### config.mk
export PLATFORM = ihp-sg13g2
export DESIGN_NAME = inst_fetch_ctrl
export DESIGN_NICKNAME = d
export VERILOG_FILES = /design/src/rtl/inst_fetch_pkg.sv /design/src/rtl/fetch_skid_buf.sv /design/src/rtl/inst_fetch_ctrl.sv
export SDC_FILE = /design/constraint.sdc
export NUM_CORES = 1
export LEC_CHECK = 0
export CELL_PAD_IN_SITES_DETAIL_PLACEMENT = 1
export CELL_PAD_IN_SITES_GLOBAL_PLACEMENT = 2
export CORE_UTILIZATION = 42
export CTS_CLUSTER_DIAMETER = 40
export DETAILED_ROUTE_END_ITERATION = 8
export DONT_BUFFER_PORTS = 1
export HOLD_SLACK_MARGIN = 0.06
export PLACE_DENSITY_LB_ADDON = 0.05
export SETUP_SLACK_MARGIN = 0.2
export SLEW_MARGIN = 20
export SYNTH_ARGS = -nofsm -noshare
export SYNTH_HDL_FRONTEND = slang
export SYNTH_HIERARCHICAL = 1
export SYNTH_SLANG_ARGS = --single-unit
### constraint.sdc
create_clock -name clk -period 1.5 [get_ports clk]
set_input_delay 0.3 -clock clk [delete_from_list [all_inputs] [get_ports clk]]
set_output_delay 0.3 -clock clk [all_outputs]
set_load 0.01 [all_outputs]
### src/rtl/inst_fetch_pkg.sv
// Shared types and default sizing for the instruction fetch sequencer.
package inst_fetch_pkg;

  localparam int WIDTH_DEF     = 9;
  localparam int DEPTH_DEF     = 32;
  localparam int ADDR_BITS_DEF = 5;
  localparam int CNT_BITS_DEF  = 8;

  localparam logic [WIDTH_DEF-1:0] HALT_WORD_DEF = '1;

  typedef enum logic [1:0] {
    IDLE  = 2'd0,
    RUN   = 2'd1,
    DRAIN = 2'd2,
    HALT  = 2'd3
  } fetch_state_e;

endpackage

### src/rtl/fetch_skid_buf.sv
// One-entry {inst, pc} holding register absorbing a returning ROM word while the output stage is stalled.
module fetch_skid_buf
  import inst_fetch_pkg::*;
#(
  parameter int WIDTH     = WIDTH_DEF,
  parameter int ADDR_BITS = ADDR_BITS_DEF
) (
  input  logic                 clk,
  input  logic                 rst_n,
  input  logic                 flush,
  input  logic                 in_valid,
  input  logic [WIDTH-1:0]     in_inst,
  input  logic [ADDR_BITS-1:0] in_pc,
  output logic                 in_ready,
  output logic                 out_valid,
  output logic [WIDTH-1:0]     out_inst,
  output logic [ADDR_BITS-1:0] out_pc,
  input  logic                 out_ready
);

  logic                 vld_q;
  logic [WIDTH-1:0]     inst_q;
  logic [ADDR_BITS-1:0] pc_q;

  assign in_ready  = !vld_q || out_ready;
  assign out_valid = vld_q;
  assign out_inst  = inst_q;
  assign out_pc    = pc_q;

  always_ff @(posedge clk or negedge rst_n) begin
    if (!rst_n) begin
      vld_q <= 1'b0;
    end else if (flush) begin
      vld_q <= 1'b0;
    end else if (in_valid && in_ready) begin
      vld_q <= 1'b1;
    end else if (out_ready) begin
      vld_q <= 1'b0;
    end
  end

  always_ff @(posedge clk) begin
    if (in_valid && in_ready) begin
      inst_q <= in_inst;
      pc_q   <= in_pc;
    end
  end

endmodule

### src/rtl/inst_fetch_ctrl.sv
// Instruction fetch sequencer: owns the PC, tracks the in-flight ROM read, streams words via valid/ready.
// Define FETCH_WRAP_EN to let the PC wrap to 0 after the last ROM word instead of stopping.
module inst_fetch_ctrl
  import inst_fetch_pkg::*;
#(
  parameter int               WIDTH     = WIDTH_DEF,
  parameter int               DEPTH     = DEPTH_DEF,
  parameter int               ADDR_BITS = ADDR_BITS_DEF,
  parameter logic [WIDTH-1:0] HALT_WORD = {WIDTH{HALT_WORD_DEF[0]}},
  parameter int               CNT_BITS  = CNT_BITS_DEF
) (
  input  logic                 clk,
  input  logic                 rst_n,
  input  logic                 start,
  output logic [ADDR_BITS-1:0] rom_addr,
  input  logic [WIDTH-1:0]     rom_data,
  output logic [WIDTH-1:0]     inst,
  output logic [ADDR_BITS-1:0] inst_pc,
  output logic                 inst_valid,
  input  logic                 inst_ready,
  input  logic                 br_valid,
  input  logic [ADDR_BITS-1:0] br_target,
  output logic                 halted,
  output logic [CNT_BITS-1:0]  retired
);

  localparam logic [ADDR_BITS-1:0] LAST_PC = ADDR_BITS'(DEPTH - 1);
`ifdef FETCH_WRAP_EN
  localparam bit WRAP = 1'b1;
`else
  localparam bit WRAP = 1'b0;
`endif

  fetch_state_e state_q, state_d;

  logic [ADDR_BITS-1:0] pc_q;
  logic                 vld_p0;
  logic [ADDR_BITS-1:0] pc_p0;
  logic                 vld_p1;
  logic [WIDTH-1:0]     inst_p1;
  logic [ADDR_BITS-1:0] pc_p1;
  logic [CNT_BITS-1:0]  retired_q;

  logic                 skid_vld, skid_in_vld, skid_in_rdy;
  logic [WIDTH-1:0]     skid_inst;
  logic [ADDR_BITS-1:0] skid_pc;

  logic active, redirect, start_go, accept, out_free, halt_hit, issue, at_end;

  function automatic logic [ADDR_BITS-1:0] clamp_pc(input logic [ADDR_BITS-1:0] t);
    if (int'(t) >= DEPTH) return LAST_PC;
    return t;
  endfunction

  function automatic logic [CNT_BITS-1:0] sat_inc(input logic [CNT_BITS-1:0] c);
    if (c == '1) return c;
    return c + 1'b1;
  endfunction

  assign active   = (state_q == RUN) || (state_q == DRAIN);
  assign redirect = br_valid && active;
  assign start_go = start && ((state_q == IDLE) || (state_q == HALT));
  assign accept   = vld_p1 && inst_ready;
  assign out_free = !vld_p1 || inst_ready;
  assign halt_hit = vld_p0 && (rom_data == HALT_WORD);

  // A returning word goes to the skid when the output is busy, or behind an older skid entry.
  assign skid_in_vld = vld_p0 && !redirect && (!out_free || skid_vld);
  // Issue only if the skid is guaranteed empty after this edge, so the next return always has a home.
  assign issue  = (state_q == RUN) && !redirect && !halt_hit && !skid_in_vld && skid_in_rdy;
  assign at_end = issue && (pc_q == LAST_PC) && !WRAP;

  always_ff @(posedge clk or negedge rst_n) begin
    if (!rst_n) state_q <= IDLE;
    else        state_q <= state_d;
  end

  always_comb begin
    state_d = state_q;
    case (state_q)
      IDLE:    if (start) state_d = RUN;
      RUN:     if (!redirect && (halt_hit || at_end)) state_d = DRAIN;
      DRAIN: begin
        if (redirect)                               state_d = RUN;
        else if (!vld_p0 && !vld_p1 && !skid_vld)   state_d = HALT;
      end
      HALT:    if (start) state_d = RUN;
      default: state_d = IDLE;
    endcase
  end

  // Stage p0: address issued to the ROM, word returns on the next edge
  always_ff @(posedge clk or negedge rst_n) begin
    if (!rst_n) begin
      pc_q   <= '0;
      vld_p0 <= 1'b0;
    end else if (redirect) begin
      pc_q   <= clamp_pc(br_target);
      vld_p0 <= 1'b0;
    end else if (start_go) begin
      pc_q   <= '0;
      vld_p0 <= 1'b0;
    end else if (halt_hit) begin
      pc_q   <= pc_p0;
      vld_p0 <= 1'b0;
    end else if (issue) begin
      vld_p0 <= 1'b1;
      pc_q   <= (pc_q == LAST_PC) ? (WRAP ? '0 : pc_q) : pc_q + 1'b1;
    end else begin
      vld_p0 <= 1'b0;
    end
  end

  always_ff @(posedge clk) begin
    if (issue) pc_p0 <= pc_q;
  end

  fetch_skid_buf #(
    .WIDTH     (WIDTH),
    .ADDR_BITS (ADDR_BITS)
  ) u_skid (
    .clk       (clk),
    .rst_n     (rst_n),
    .flush     (redirect),
    .in_valid  (skid_in_vld),
    .in_inst   (rom_data),
    .in_pc     (pc_p0),
    .in_ready  (skid_in_rdy),
    .out_valid (skid_vld),
    .out_inst  (skid_inst),
    .out_pc    (skid_pc),
    .out_ready (out_free)
  );

  // Stage p1: output register presented to the decoder
  always_ff @(posedge clk or negedge rst_n) begin
    if (!rst_n) begin
      vld_p1  <= 1'b0;
      inst_p1 <= '0;
      pc_p1   <= '0;
    end else if (redirect) begin
      vld_p1 <= 1'b0;
    end else if (out_free) begin
      if (skid_vld) begin
        vld_p1  <= 1'b1;
        inst_p1 <= skid_inst;
        pc_p1   <= skid_pc;
      end else if (vld_p0) begin
        vld_p1  <= 1'b1;
        inst_p1 <= rom_data;
        pc_p1   <= pc_p0;
      end else begin
        vld_p1 <= 1'b0;
      end
    end
  end

  always_ff @(posedge clk or negedge rst_n) begin
    if (!rst_n)        retired_q <= '0;
    else if (start_go) retired_q <= '0;
    else if (accept)   retired_q <= sat_inc(retired_q);
  end

  assign rom_addr   = pc_q;
  assign inst       = inst_p1;
  assign inst_pc    = pc_p1;
  assign inst_valid = vld_p1;
  assign halted     = (state_q == HALT);
  assign retired    = retired_q;

endmodule

== Yosys cells after proc, flatten, opt, wreduce, memory -nomap -nowiden ==
Cells that the tools add are included.

* Add/subtract/negate cells: 2
* Multipliers: 0
* Divide/modulo/power cells: 0
* Magnitude comparators: 0
* Equal/unequal tests: 11
* Shift operators: 0
* Multiplexer cells: 31
* Bitwise operators: 1
* Reduce and logical (&&, ||, !) cells: 39

{| class="wikitable"
|+ Operator list
! kind !! number
|-
| $mux 5 || 7
|-
| $mux 8 || 3
|-
| $mux 9 || 2
|-
| $logic_and 1x1->1 || 15
|-
| $mux 1 || 14
|-
| $eq 9x9->1 const B || 1
|-
| $add 8x1->8 const B || 1
|-
| $eq 8x8->1 const B || 1
|-
| $mux 2 || 4
|-
| $logic_not 1->1 || 7
|-
| $logic_or 1x1->1 || 6
|-
| $pmux 2 s3 || 1
|-
| $reduce_and 3->1 || 2
|-
| $reduce_bool 2->1 || 3
|-
| $add 5x1->5 const B || 1
|-
| $eq 5x5->1 const B || 1
|-
| $eq 2x2->1 const B || 2
|-
| $ne 2x1->1 const B || 2
|-
| $ne 4x4->1 const B || 1
|-
| $reduce_and 2->1 || 2
|-
| $reduce_bool 4->1 || 1
|-
| $ne 3x2->1 const B || 1
|-
| $ne 3x3->1 const B || 1
|-
| $reduce_bool 3->1 || 1
|-
| other kinds (4) || 4
|}

* Bits in registers: 51
* Bits in latches: 0
* Memory bits (writable): 0
* ROM bits: 0
* Input port bits: 19
* Output and inout bits: 29
* Logic and storage cells: 95
* Memories: 0

== Longest topological paths before layout ==
Gate-level depths: netlist of run 1.

* Depth after elaboration: 14
* Depth in mapped cells: 8
* Mapped depth without buffers: 8

== By module ==
Netlist of run 1, hierarchy kept.

{| class="wikitable"
|+ Modules (own cells, without submodules)
! module !! instances !! cells an instance !! area each (um^2) !! sequential area each (um^2)
|-
| inst_fetch_ctrl || 1 || 215 || 3559.6 || 1763.6
|-
| fetch_skid_buf || 1 || 35 || 1066.9 || 734.8
|}

== Worst setup path before layout of run 1 ==
Ideal clock, no wire load.

* Kind: input -> register
* From: in rom_data[4]
* To: reg pc_p0[2]
* Setup time: 0.122 ns
* Arrival: 1.015 ns
* Data required time: 1.378 ns
* Slack: 0.362 ns
* Stages: 6
* Buffers on the path: 2
* Cells stage by stage: and4_1 nand4_1 buf_2 nand4_1 buf_2 mux2_1

* Word-level cells in the longest chain between the ends: 6

{| class="wikitable"
|+ Ends and longest elaborated chain
! what !! RTL line !! text
|-
| start, declared || inst_fetch_ctrl.sv:16 || <nowiki>input logic [WIDTH-1:0] rom_data,</nowiki>
|-
| $eq 9x9->1 || inst_fetch_ctrl.sv:65 || <nowiki>assign halt_hit = vld_p0 && (rom_data == HALT_WORD);</nowiki>
|-
| $logic_and 1x1->1 || inst_fetch_ctrl.sv:65 ||
|-
| $logic_not 1->1 || inst_fetch_ctrl.sv:70 || <nowiki>assign issue = (state_q == RUN) && !redirect && !halt_hit && !skid_in_vld && skid_in_rdy;</nowiki>
|-
| $logic_and 1x1->1 (3 in series) || inst_fetch_ctrl.sv:70 ||
|-
| end signal, assigned || inst_fetch_ctrl.sv:115 || <nowiki>if (issue) pc_p0 <= pc_q;</nowiki>
|-
| end, declared || inst_fetch_ctrl.sv:38 || <nowiki>logic [ADDR_BITS-1:0] pc_p0;</nowiki>
|}

No other way between the ends.
A chain may end at the register's enable or synchronous reset.

== Final worst setup path of run 1 ==
* From: reg state_q[1]
* To: reg pc_q[3] (netlist: rom_addr[3])

* Word-level cells in the longest chain between the ends: 11
* Elaborated cells on any way between the ends: 21
* Those cells by class: eq/ne (4); mux (2); reduce/logical (15)

{| class="wikitable"
|+ Ends and longest elaborated chain
! what !! RTL line !! text
|-
| start, declared || inst_fetch_ctrl.sv:34 || <nowiki>fetch_state_e state_q, state_d;</nowiki>
|-
| start signal, assigned || inst_fetch_ctrl.sv:75 || <nowiki>else state_q <= state_d;</nowiki>
|-
| $eq 2x1->1 / $eq 2x2->1 (equally long branches) || inst_fetch_ctrl.sv:60, inst_fetch_ctrl.sv:70 ||
|-
| $logic_or 1x1->1 || inst_fetch_ctrl.sv:60 || <nowiki>assign active = (state_q == RUN) || (state_q == DRAIN);</nowiki>
|-
| $logic_and 1x1->1 || inst_fetch_ctrl.sv:61 || <nowiki>assign redirect = br_valid && active;</nowiki>
|-
| $logic_not 1->1 || inst_fetch_ctrl.sv:68, inst_fetch_ctrl.sv:70 ||
|-
| $logic_and 1x1->1 (2 in series) || inst_fetch_ctrl.sv:68 || <nowiki>assign skid_in_vld = vld_p0 && !redirect && (!out_free || skid_vld);</nowiki>
|-
| $logic_not 1->1 || inst_fetch_ctrl.sv:70 ||
|-
| $logic_and 1x1->1 (2 in series) || inst_fetch_ctrl.sv:70 ||
|-
| $reduce_bool 4->1 (no source line) || -- ||
|-
| $reduce_and 2->1 (no source line) || -- ||
|-
| end signal, assigned || inst_fetch_ctrl.sv:98 || <nowiki>pc_q <= clamp_pc(br_target);</nowiki>
|-
| end signal, assigned || inst_fetch_ctrl.sv:104 || <nowiki>pc_q <= pc_p0;</nowiki>
|-
| end signal, assigned || inst_fetch_ctrl.sv:108 || <nowiki>pc_q <= (pc_q == LAST_PC) ? (WRAP ? '0 : pc_q) : pc_q + 1'b1;</nowiki>
|-
| end, declared || inst_fetch_ctrl.sv:36 || <nowiki>logic [ADDR_BITS-1:0] pc_q;</nowiki>
|}

Parallel ways exist; a longest one is shown, timed or not.

==> impl_metrics.ini, run 1 <==
[outcome]
status = finished, final reports clean

[global_routing]
antenna_found_initial = 0
grt_util_all_layers_pct = 6.168
overflow = 0
grt_pass1_vias = 1942
grt_max_degree = 33
grt_pass1_wl_mm = 13.19

[drt]
post-route-drc-count = 0
num_vias = 1822
drtPass1Iterations = 2
finalWirelength_mm = 8.523
antenna_left = 0
drt-vias-per-instance = 6.197
first_iter_violations = 71
wl_per_cell_um = 28.99

[worst_setup_path]
cp.required_ps = 1620
reg2reg_depth = 6
timing.rr.start = state_q[1]
crit_path_start_kind = flop
path_class = flop to flop
cp-end-kind = flop
r2r_slack_ps = 330
cp.arrival_ps = 1290
crit_start = state_q[1]
cp_max_fo = 6

[clock_network]
root_buffer = buf_4
cts_buffers = 9
ctsLongestPathBuffers = 2
cts_tree = built
clkLatencyLatePin_ps = 240
clk_pin_slew_ps = 60
cts.sinks = 51
cts_htree_levels = 3

[sta]
setup_ws_ps = 328.7
relSlewSlack_pct = 88.68
fmax_mhz = 853.7
worst_pin_slew_ps = 283.7
period_needed_ps = 1171
fin_skew_ps = 8.046
finalSetupViolCount = 0
rsz0062_at_grt = false
drv_fanout = 0
fin_setup_tns_ps = 0
slew_violations = 0
period_share_pct = 78.09
final_hold_viol_count = 0

[cells_and_area]
diodes = 0
final_layout_size_suffix_gt1_share_pct = 9.184
syn2layout_area_growth_pct = 6.431
nFillCells = 721
fin_util_pct = 46.11
fin_nets = 310

[placement]
dp_hpwl_mm = 6.301
io_buffers = 0
place_congestion = 0.5006
dp_slack_ps = 136.0

[floorplan]
taps = 0
pin_count = 48
start_util_pct = 43.32
coreArea_um2 = 10680
fp.dieW_um = 140.0
die_h_um = 140.0
rows = 27
fp.dieArea_um2 = 19590

[power]
seq_power_share_pct = 70.5
p_leak_nw = 356.6
p_int_mw = 3.154
switching_share_pct = 23.27
vdd_drop_max_mv = 9.309
p_sw_mw = 0.9570
powerDensity_nw_per_um2 = 835.0
clock_power_share_pct = 13.0
p_comb_share_pct = 16.5

[hold_path]
hold_path_class = input port to asynchronous set/reset pin

[synthesis]
syn_area_um2 = 4627
ys_ff_latch = 51
ys_warn_count = 4
syn_inst = 250
synth_cell_types = 32
synth_area_per_cell_um2 = 18.51
synth_seq_area_share_pct = 54.00

[run]
cap_violations = 0
[cell families after synthesis]
family	count (synthesis)	synth area share (%)
AOI/OAI and AO/OA	48	9.721
xor gates and xnor gates	9	2.824
buffers and inverters	26	5.883
DFF	51	54.00
muxes	25	10.00
other	2	0.3137
and+or+nand+nor	89	17.26
[layout make-up]
type                            instances  area, µm²  area share [%]
Sequential cell                        51       2500           50.77
Multi-Input combinational cell        171       1862           37.80
Timing Repair Buffer                   23      179.6           3.648
Tie cell                               19      137.9           2.800
Clock buffer                            9      130.6           2.653
Inverter                               16      87.09           1.769
Clock inverter                          5      27.22          0.5527
[layer usage]
layer / routed length (µm) / vias to the layer above / GRT usage [%]
Metal3: 3717 / 12 / 9.599
Metal4: 51 / 0 / 0
Metal2: 4753 / 846 / 15.81
Metal5: 0 / - / 0
Metal1: - / 964 / -
[placed cells by master (no fill, tap or decap), types with 3 or more instances in the layout]
cell,n
nand4_1,5
a22oi_1,6
a21oi_1,19
nand3_1,6
tiehi,19
nor3_1,5
xnor2_1,7
nand2_1,24
o21ai_1,22
nor2b_1,13
buf_2,3
dfrbpq_1,50
mux2_2,5
and4_1,3
mux2_1,20
buf_4,10
and2_1,4
buf_1,19
inv_1,21
nor2_1,14
[path summary, 6_finish.rpt]
path,to
max,rom_addr[3]
min,rom_addr[0]
max reg2reg,rom_addr[3]
min reg2reg,inst[7]
max in group asynchronous,inst[3]
min in group clk,u_skid/out_inst[7]
[worst max-delay path, stage by stage, from the launching register on]
cell and delay [ps]:
dfrbpq_2 220, xnor2_1 120, buf_1 130, mux2_2 230, nor2b_2 90, nand2_2 110, mux2_1 150
[synthesized netlist by cell type]
master | n | share of area [%]
nand2_2 | 2 | 0.47
a22oi_1 | 6 | 1.4
nor4_1 | 3 | 0.71
xnor2_1 | 7 | 2.2
mux2_1 | 20 | 7.8
nor2_2 | 1 | 0.24
xor2_1 | 2 | 0.63
and4_1 | 3 | 0.94
nand2_1 | 24 | 3.8
nor2b_2 | 1 | 0.27
buf_8 | 2 | 1.0
a21o_1 | 1 | 0.27
or3_1 | 1 | 0.27
nor2_1 | 14 | 2.2
dfrbpq_1 | 51 | 54
tiehi | 2 | 0.31
nand3b_1 | 1 | 0.27
buf_1 | 4 | 0.63
a21oi_1 | 19 | 3.7
nand2b_2 | 1 | 0.31
buf_2 | 2 | 0.39
nand2b_1 | 2 | 0.39
o21ai_1 | 22 | 4.3
and3_1 | 2 | 0.55
nand4_1 | 5 | 1.2
nor3_1 | 6 | 1.2
nand3_1 | 6 | 1.2
and2_1 | 4 | 0.78
nor2b_1 | 13 | 2.5
buf_16 | 2 | 2.0
inv_1 | 16 | 1.9
mux2_2 | 5 | 2.2
[sequential cells by signal, indices dropped and copies added, names as in the netlist]
| name | flops |
|---|---|
| inst_valid | 1 |
| u_skid/out_pc | 5 |
| inst_pc | 5 |
| retired | 8 |
| u_skid/out_inst | 9 |
| u_skid/out_valid | 1 |
| inst | 9 |
| rom_addr | 5 |
| pc_p0 | 5 |
| state_q | 2 |
| vld_p0 | 1 |
[what timing repair did]
item	in CTS	in global routing
hold buffers	0	0
gates resized for setup	0	4
setup buffers	2	4
pin swaps	1	3
setup endpoints to repair	8	28
[power by group through the flow]
| stage | Sequential [mW] | Combinational [mW] | Clock (mW) |
|---|---|---|---|
| 3_3_place_gp | 2.94 | 0.645 | 0 |
| 2_1_floorplan | 2.82 | 0.577 | 0 |
| 6_report | 2.90 | 0.678 | 0.535 |
| 3_5_place_dp | 2.94 | 0.662 | 0 |
| 5_1_grt | 2.96 | 0.771 | 0.609 |
| 4_1_cts | 2.92 | 0.672 | 0.556 |
[stage by stage]
stage	hold WS [ps]	power [mW]	cell area (µm²)	instances
CTS	172.3	4.147	4864	290
detailed placement	312.4	3.605	4690	274
finish	164.7	4.112	4924	294
floorplan	279.7	3.398	4750	267
global route	155.1	4.339	4924	294
global placement	310.2	3.584	4690	274
Power figures use the tool's default switching activity.
==> run 2, diff against run 1 <==
==> constraint.sdc (replaced) <==
create_clock -name clk -period 1.2 [get_ports clk]
set_input_delay 0.24 -clock clk [delete_from_list [all_inputs] [get_ports clk]]
set_output_delay 0.24 -clock clk [all_outputs]
set_load 0.01 [all_outputs]
==> run 2 against run 1 <==
Non-clock buffer count increased by 35; sequential power increased by 23%; critical path depth increased by 2; hold slack got worse by 66 ps; combinational power increased by 78%; sequential share of layout area decreased by 6.0 points; register-to-register slack got worse by 230 ps; via count increased by 6.1%; largest cell class unchanged.
==> impl_metrics.ini, run 2 (synthesis results as in run 1) <==
[sta]
fmax_mhz = 907.0
period_share_pct = 91.88
finalSetupViolCount = 0
period_needed_ps = 1103
worst_pin_slew_ps = 173.8
relSlewSlack_pct = 93.07
final_hold_viol_count = 0
drv_fanout = 0
slew_violations = 0
fin_skew_ps = 7.624
fin_setup_tns_ps = 0
rsz0062_at_grt = true
setup_ws_ps = 97.41

[power]
seq_power_share_pct = 65.3
vdd_drop_max_mv = 5.749
clock_power_share_pct = 12.5
p_sw_mw = 1.287
powerDensity_nw_per_um2 = 973.2
p_leak_nw = 323.5
switching_share_pct = 23.63
total_power_mw = 5.449
p_int_mw = 4.162
p_comb_share_pct = 22.3

[global_routing]
grt_max_degree = 33
grt_pass1_wl_mm = 14.45
antenna_found_initial = 0
overflow = 0
grt_pass1_vias = 2149
grt_util_all_layers_pct = 6.761

[worst_setup_path]
critPathTopFamily = buffers and inverters
cp.arrival_ps = 1220
cp-end-kind = flop
crit_start = inst_valid
cp.required_ps = 1320
cp_max_fo = 5
cp_num_buf_inv = 3
crit_path_start_kind = flop
timing.rr.start = inst_valid
cp_common_cell = buf_2
path_class = flop to flop
crit_chain = nor2b_2 > o21ai_1 > buf_2 > nor2_2 > nand2_2 > buf_2 > buf_8 > mux2_2
reg2reg_depth = 8
critPathSlowestCell = dfrbpq_1
slowest_delay_ps = 190
cp.depth = 8

[clock_network]
cts_tree = built
cts_buffers = 9
clk_pin_slew_ps = 50
root_buffer = buf_4
cts_htree_levels = 3
cts.sinks = 51
ctsLongestPathBuffers = 2
clkLatencyLatePin_ps = 240
cts.hold.buffers_added = 0

[run]
cap_violations = 0

[drt]
drtPass1Iterations = 4
wl_metal4_um = 20
first_iter_violations = 95
drt-vias-per-instance = 5.878
post-route-drc-count = 0
antenna_left = 0
finalWirelength_mm = 9.137
metal3_length_mm = 3.861
wl_per_cell_um = 27.77
num_vias = 1934
wl_metal2_mm = 5.255

[placement]
dp_slack_ps = 10.57
dp.cells = 291
io_buffers = 0
placed_area_um2 = 4904
dp_hpwl_mm = 6.501
place_congestion = 0.4917

[cells_and_area]
stdcell_count = 329
layout_commonest_cell = dfrbpq_1
layout_common_cells = dfrbpq_1, buf_1, o21ai_1, mux2_1
final_layout_size_suffix_gt1_share_pct = 22.80
fin_nets = 345
final_area_um2 = 5599
syn2layout_area_growth_pct = 21.02
diodes = 0

[floorplan]
pin_count = 48
fp.dieArea_um2 = 19590
taps = 0
fp.dieW_um = 140.0
die_h_um = 140.0
coreArea_um2 = 10680
rows = 27
start_util_pct = 43.32

[outcome]
status = finished, final reports clean

[hold_path]
hold_path_class = input port to asynchronous set/reset pin
-- run 2: layout make-up --
class | instances | area, µm²
clock buffers | 9 | 130.6
clock inverters | 5 | 27.22
fillers | 695 | 5080
inverters | 16 | 94.35
multi-input cells | 171 | 1970
flip-flops and latches | 51 | 2506
tie cells | 19 | 137.9
repair buffers | 58 | 733.0
-- run 2: stage by stage --
stage	hold slack, ps	utilization (%)
3_5_place_dp	310.3	45.92
4_1_cts	100.7	51.56
6_report	98.81	52.43
3_3_place_gp	307.2	45.92
5_1_grt	71.77	52.43
2_1_floorplan	279.7	-
-- run 2: power groups by stage --
stage | sequential, mW | combinational, mW | clock, mW
global placement | 3.59 | 1.00 | 0
global route | 3.62 | 1.36 | 0.780
detailed placement | 3.59 | 1.03 | 0
CTS | 3.57 | 1.20 | 0.710
floorplan | 3.54 | 0.736 | 0
finish | 3.56 | 1.21 | 0.679
-- run 2: repair_timing --
item	in CTS	in global routing
setup buffers	19	5
endpoints found under the hold margin	0	0
pin swaps	16	10
endpoints found under the setup margin	49	49
gates resized for setup	34	15
-- run 2: routing by layer --
metal   global-route usage (%)  share of wire (%)  vias up
Metal1                       -                  -     1038
Metal2                   17.59                 58      886
Metal3                   10.32                 42       10
Metal4                       0               0.22        0
Metal5                       0                  0        -
-- run 2: path summary, 6_finish.rpt --
check	to	slack, ps
max in group asynchronous	inst[5]	1060
setup / recovery	u_skid/out_inst[4]	100
setup reg to reg	u_skid/out_inst[4]	100
min in group clk	u_skid/out_inst[6]	130
hold reg to reg	inst_pc[1]	320
hold / removal	rom_addr[3]	100
-- run 2: worst register-to-register path: stages (launching register included) --
cell and delay [ps]:
dfrbpq_1 190, nor2b_2 140, o21ai_1 100, buf_2 110, nor2_2 60, nand2_2 70, buf_2 100, buf_8 80
mux2_2 140
==> run 3, diff against run 2 <==
--- a/config.mk
+++ b/config.mk
@@ -6,8 +6,8 @@
 export NUM_CORES = 1
 export LEC_CHECK = 0
 export CELL_PAD_IN_SITES_DETAIL_PLACEMENT = 1
-export CELL_PAD_IN_SITES_GLOBAL_PLACEMENT = 2
-export CORE_UTILIZATION = 42
+export CELL_PAD_IN_SITES_GLOBAL_PLACEMENT = 1
+export CORE_UTILIZATION = 50
 export CTS_CLUSTER_DIAMETER = 40
 export DETAILED_ROUTE_END_ITERATION = 8
 export DONT_BUFFER_PORTS = 1
==> run 3 against run 2 <==
Non-clock buffer count shrank 2; routed wire length shrank 3.4%; global-route usage grew 0.33 points; die area shrank 12%; clock skew shrank 3.0 ps; sequential cell count is the same.
==> impl_metrics.ini, run 3 (synthesis results as in run 1) <==
[worst_setup_path]
reg2reg_to = rom_addr[3]
crit_start = state_q[1]
crit_path_start_kind = flop
cp.required_ps = 1320
reg2reg_depth = 7
cp.arrival_ps = 1300
timing.rr.start = state_q[1]
path_class = flop to flop
r2r_slack_ps = 10
cp_max_fo = 4
critPathCapture = rom_addr[3]
cp-end-kind = flop

[cells_and_area]
fin_util_pct = 60.26
layout_common_cells = dfrbpq_1, buf_1, o21ai_1, mux2_1
seqCellArea_um2 = 2502
multi_input_area_um2 = 1950
syn2layout_area_growth_pct = 17.57
nFillCells = 565
final_layout_size_suffix_gt1_share_pct = 20.18
diodes = 0
fin_nets = 343
stdcell_count = 327
layout_commonest_cell = dfrbpq_1

[global_routing]
overflow = 0
grt.metal2_usage_pct = 18.35
grt_pass1_wl_mm = 13.52
grt_pass1_vias = 2029
busiest_layer = Metal2
grt_max_degree = 33
antenna_found_initial = 0
gr-usage-metal3_pct = 10.95
grt_util_all_layers_pct = 7.087
grt_util_metal4_pct = 0

[sta]
fin_skew_ps = 4.642
final_hold_viol_count = 0
relSlewSlack_pct = 92.33
fmax_mhz = 842.3
rsz0062_at_grt = true
period_share_pct = 98.94
slew_violations = 0
finalSetupViolCount = 0
drv_fanout = 0
worst_pin_slew_ps = 192.4
holdWs_ps = 105.5
period_needed_ps = 1187

[floorplan]
rows = 25
coreArea_um2 = 9027
die_h_um = 131.2
start_util_pct = 51.26
fp.dieW_um = 131.2
taps = 0
fp.dieArea_um2 = 17210
pin_count = 48

[drt]
post-route-drc-count = 0
antenna_left = 0
drtPass1Iterations = 4
finalWirelength_mm = 8.827
drt-vias-per-instance = 5.991
first_iter_violations = 121
wl_per_cell_um = 26.99
num_vias = 1959

[clock_network]
cts_htree_levels = 3
cts_buffers = 9
clkLatencyLatePin_ps = 230
cts.sinks = 51
cts_tree = built
clk_pin_slew_ps = 50
ctsLongestPathBuffers = 2
root_buffer = buf_4
cts.hold.buffers_added = 0

[power]
vdd_drop_max_mv = 5.653
p_leak_nw = 227.9
powerDensity_nw_per_um2 = 972.7

[placement]
dp_hpwl_mm = 6.293
place_congestion = 0.4861
io_buffers = 0
dp.cells = 291

[hold_path]
hold_path_class = input port to asynchronous set/reset pin

[outcome]
status = finished, final reports clean

[run]
cap_violations = 0
-- run 3: changes by cell type in the layout (fill, tap and decap cells not counted), sizes merged --
cell	before	now
buf	67	65
-- run 3: per-stage QoR --
stage	TNS (ps)	power, mW	cell area, µm²	worst slack [ps]
floorplan	0	4.271	4792	135.4
global placement	-496.9	4.531	4906	-72.30
detailed placement	-807.0	4.577	4906	-104.4
CTS	0	5.309	5352	49.13
global route	-297.7	5.570	5440	-55.14
finish	0	5.291	5440	12.76
-- run 3: area by class of cell --
type	count	area share, %
clock buffer	9	2.402
timing repair buffer	56	10.97
sequential	51	46.00
tie	19	2.535
inverter	16	1.734
clock inverter	5	0.5003
multi-input combinational	171	35.86
-- run 3: power breakdown --
part	switching, mW	total [mW]	internal, mW
Sequential	0.377	3.58	3.20
Clock	0.378	0.668	0.289
Combinational	0.483	1.05	0.564
Total	1.24	5.29	4.05
-- run 3: what timing repair did --
action                                  in CTS  in global routing
setup buffers                               18                  4
endpoints found under the setup margin      49                 50
gates resized for setup                     25                 14
pin swaps                                    9                  7
cloned                                       0                  0
-- run 3: worst min path at each step --
stage	start	slack, ps	endpoint
after floorplan	pc_p0[1]	280	pc_p0[1]
after global placement	inst[0]	310	inst[0]
after detailed placement	inst[2]	310	inst[2]
after CTS	rst_n	110	rom_addr[0]
after global routing	rst_n	90	rom_addr[0]
final	rst_n	110	rom_addr[0]
-- run 3: worst max-delay path, cell delays in order (launching register included) --
cell and delay (ps):
dfrbpq_2 200, buf_8 70, xnor2_1 140, buf_2 130, mux2_2 200, nor2b_2 80
nand2_2 100, mux2_1 150
-- run 3: metal layers --
layer   up-vias  routed length, µm
Metal1     1035                  -
Metal3       27               3730
Metal5        -                  0
Metal2      897               4939
Metal4        0                157
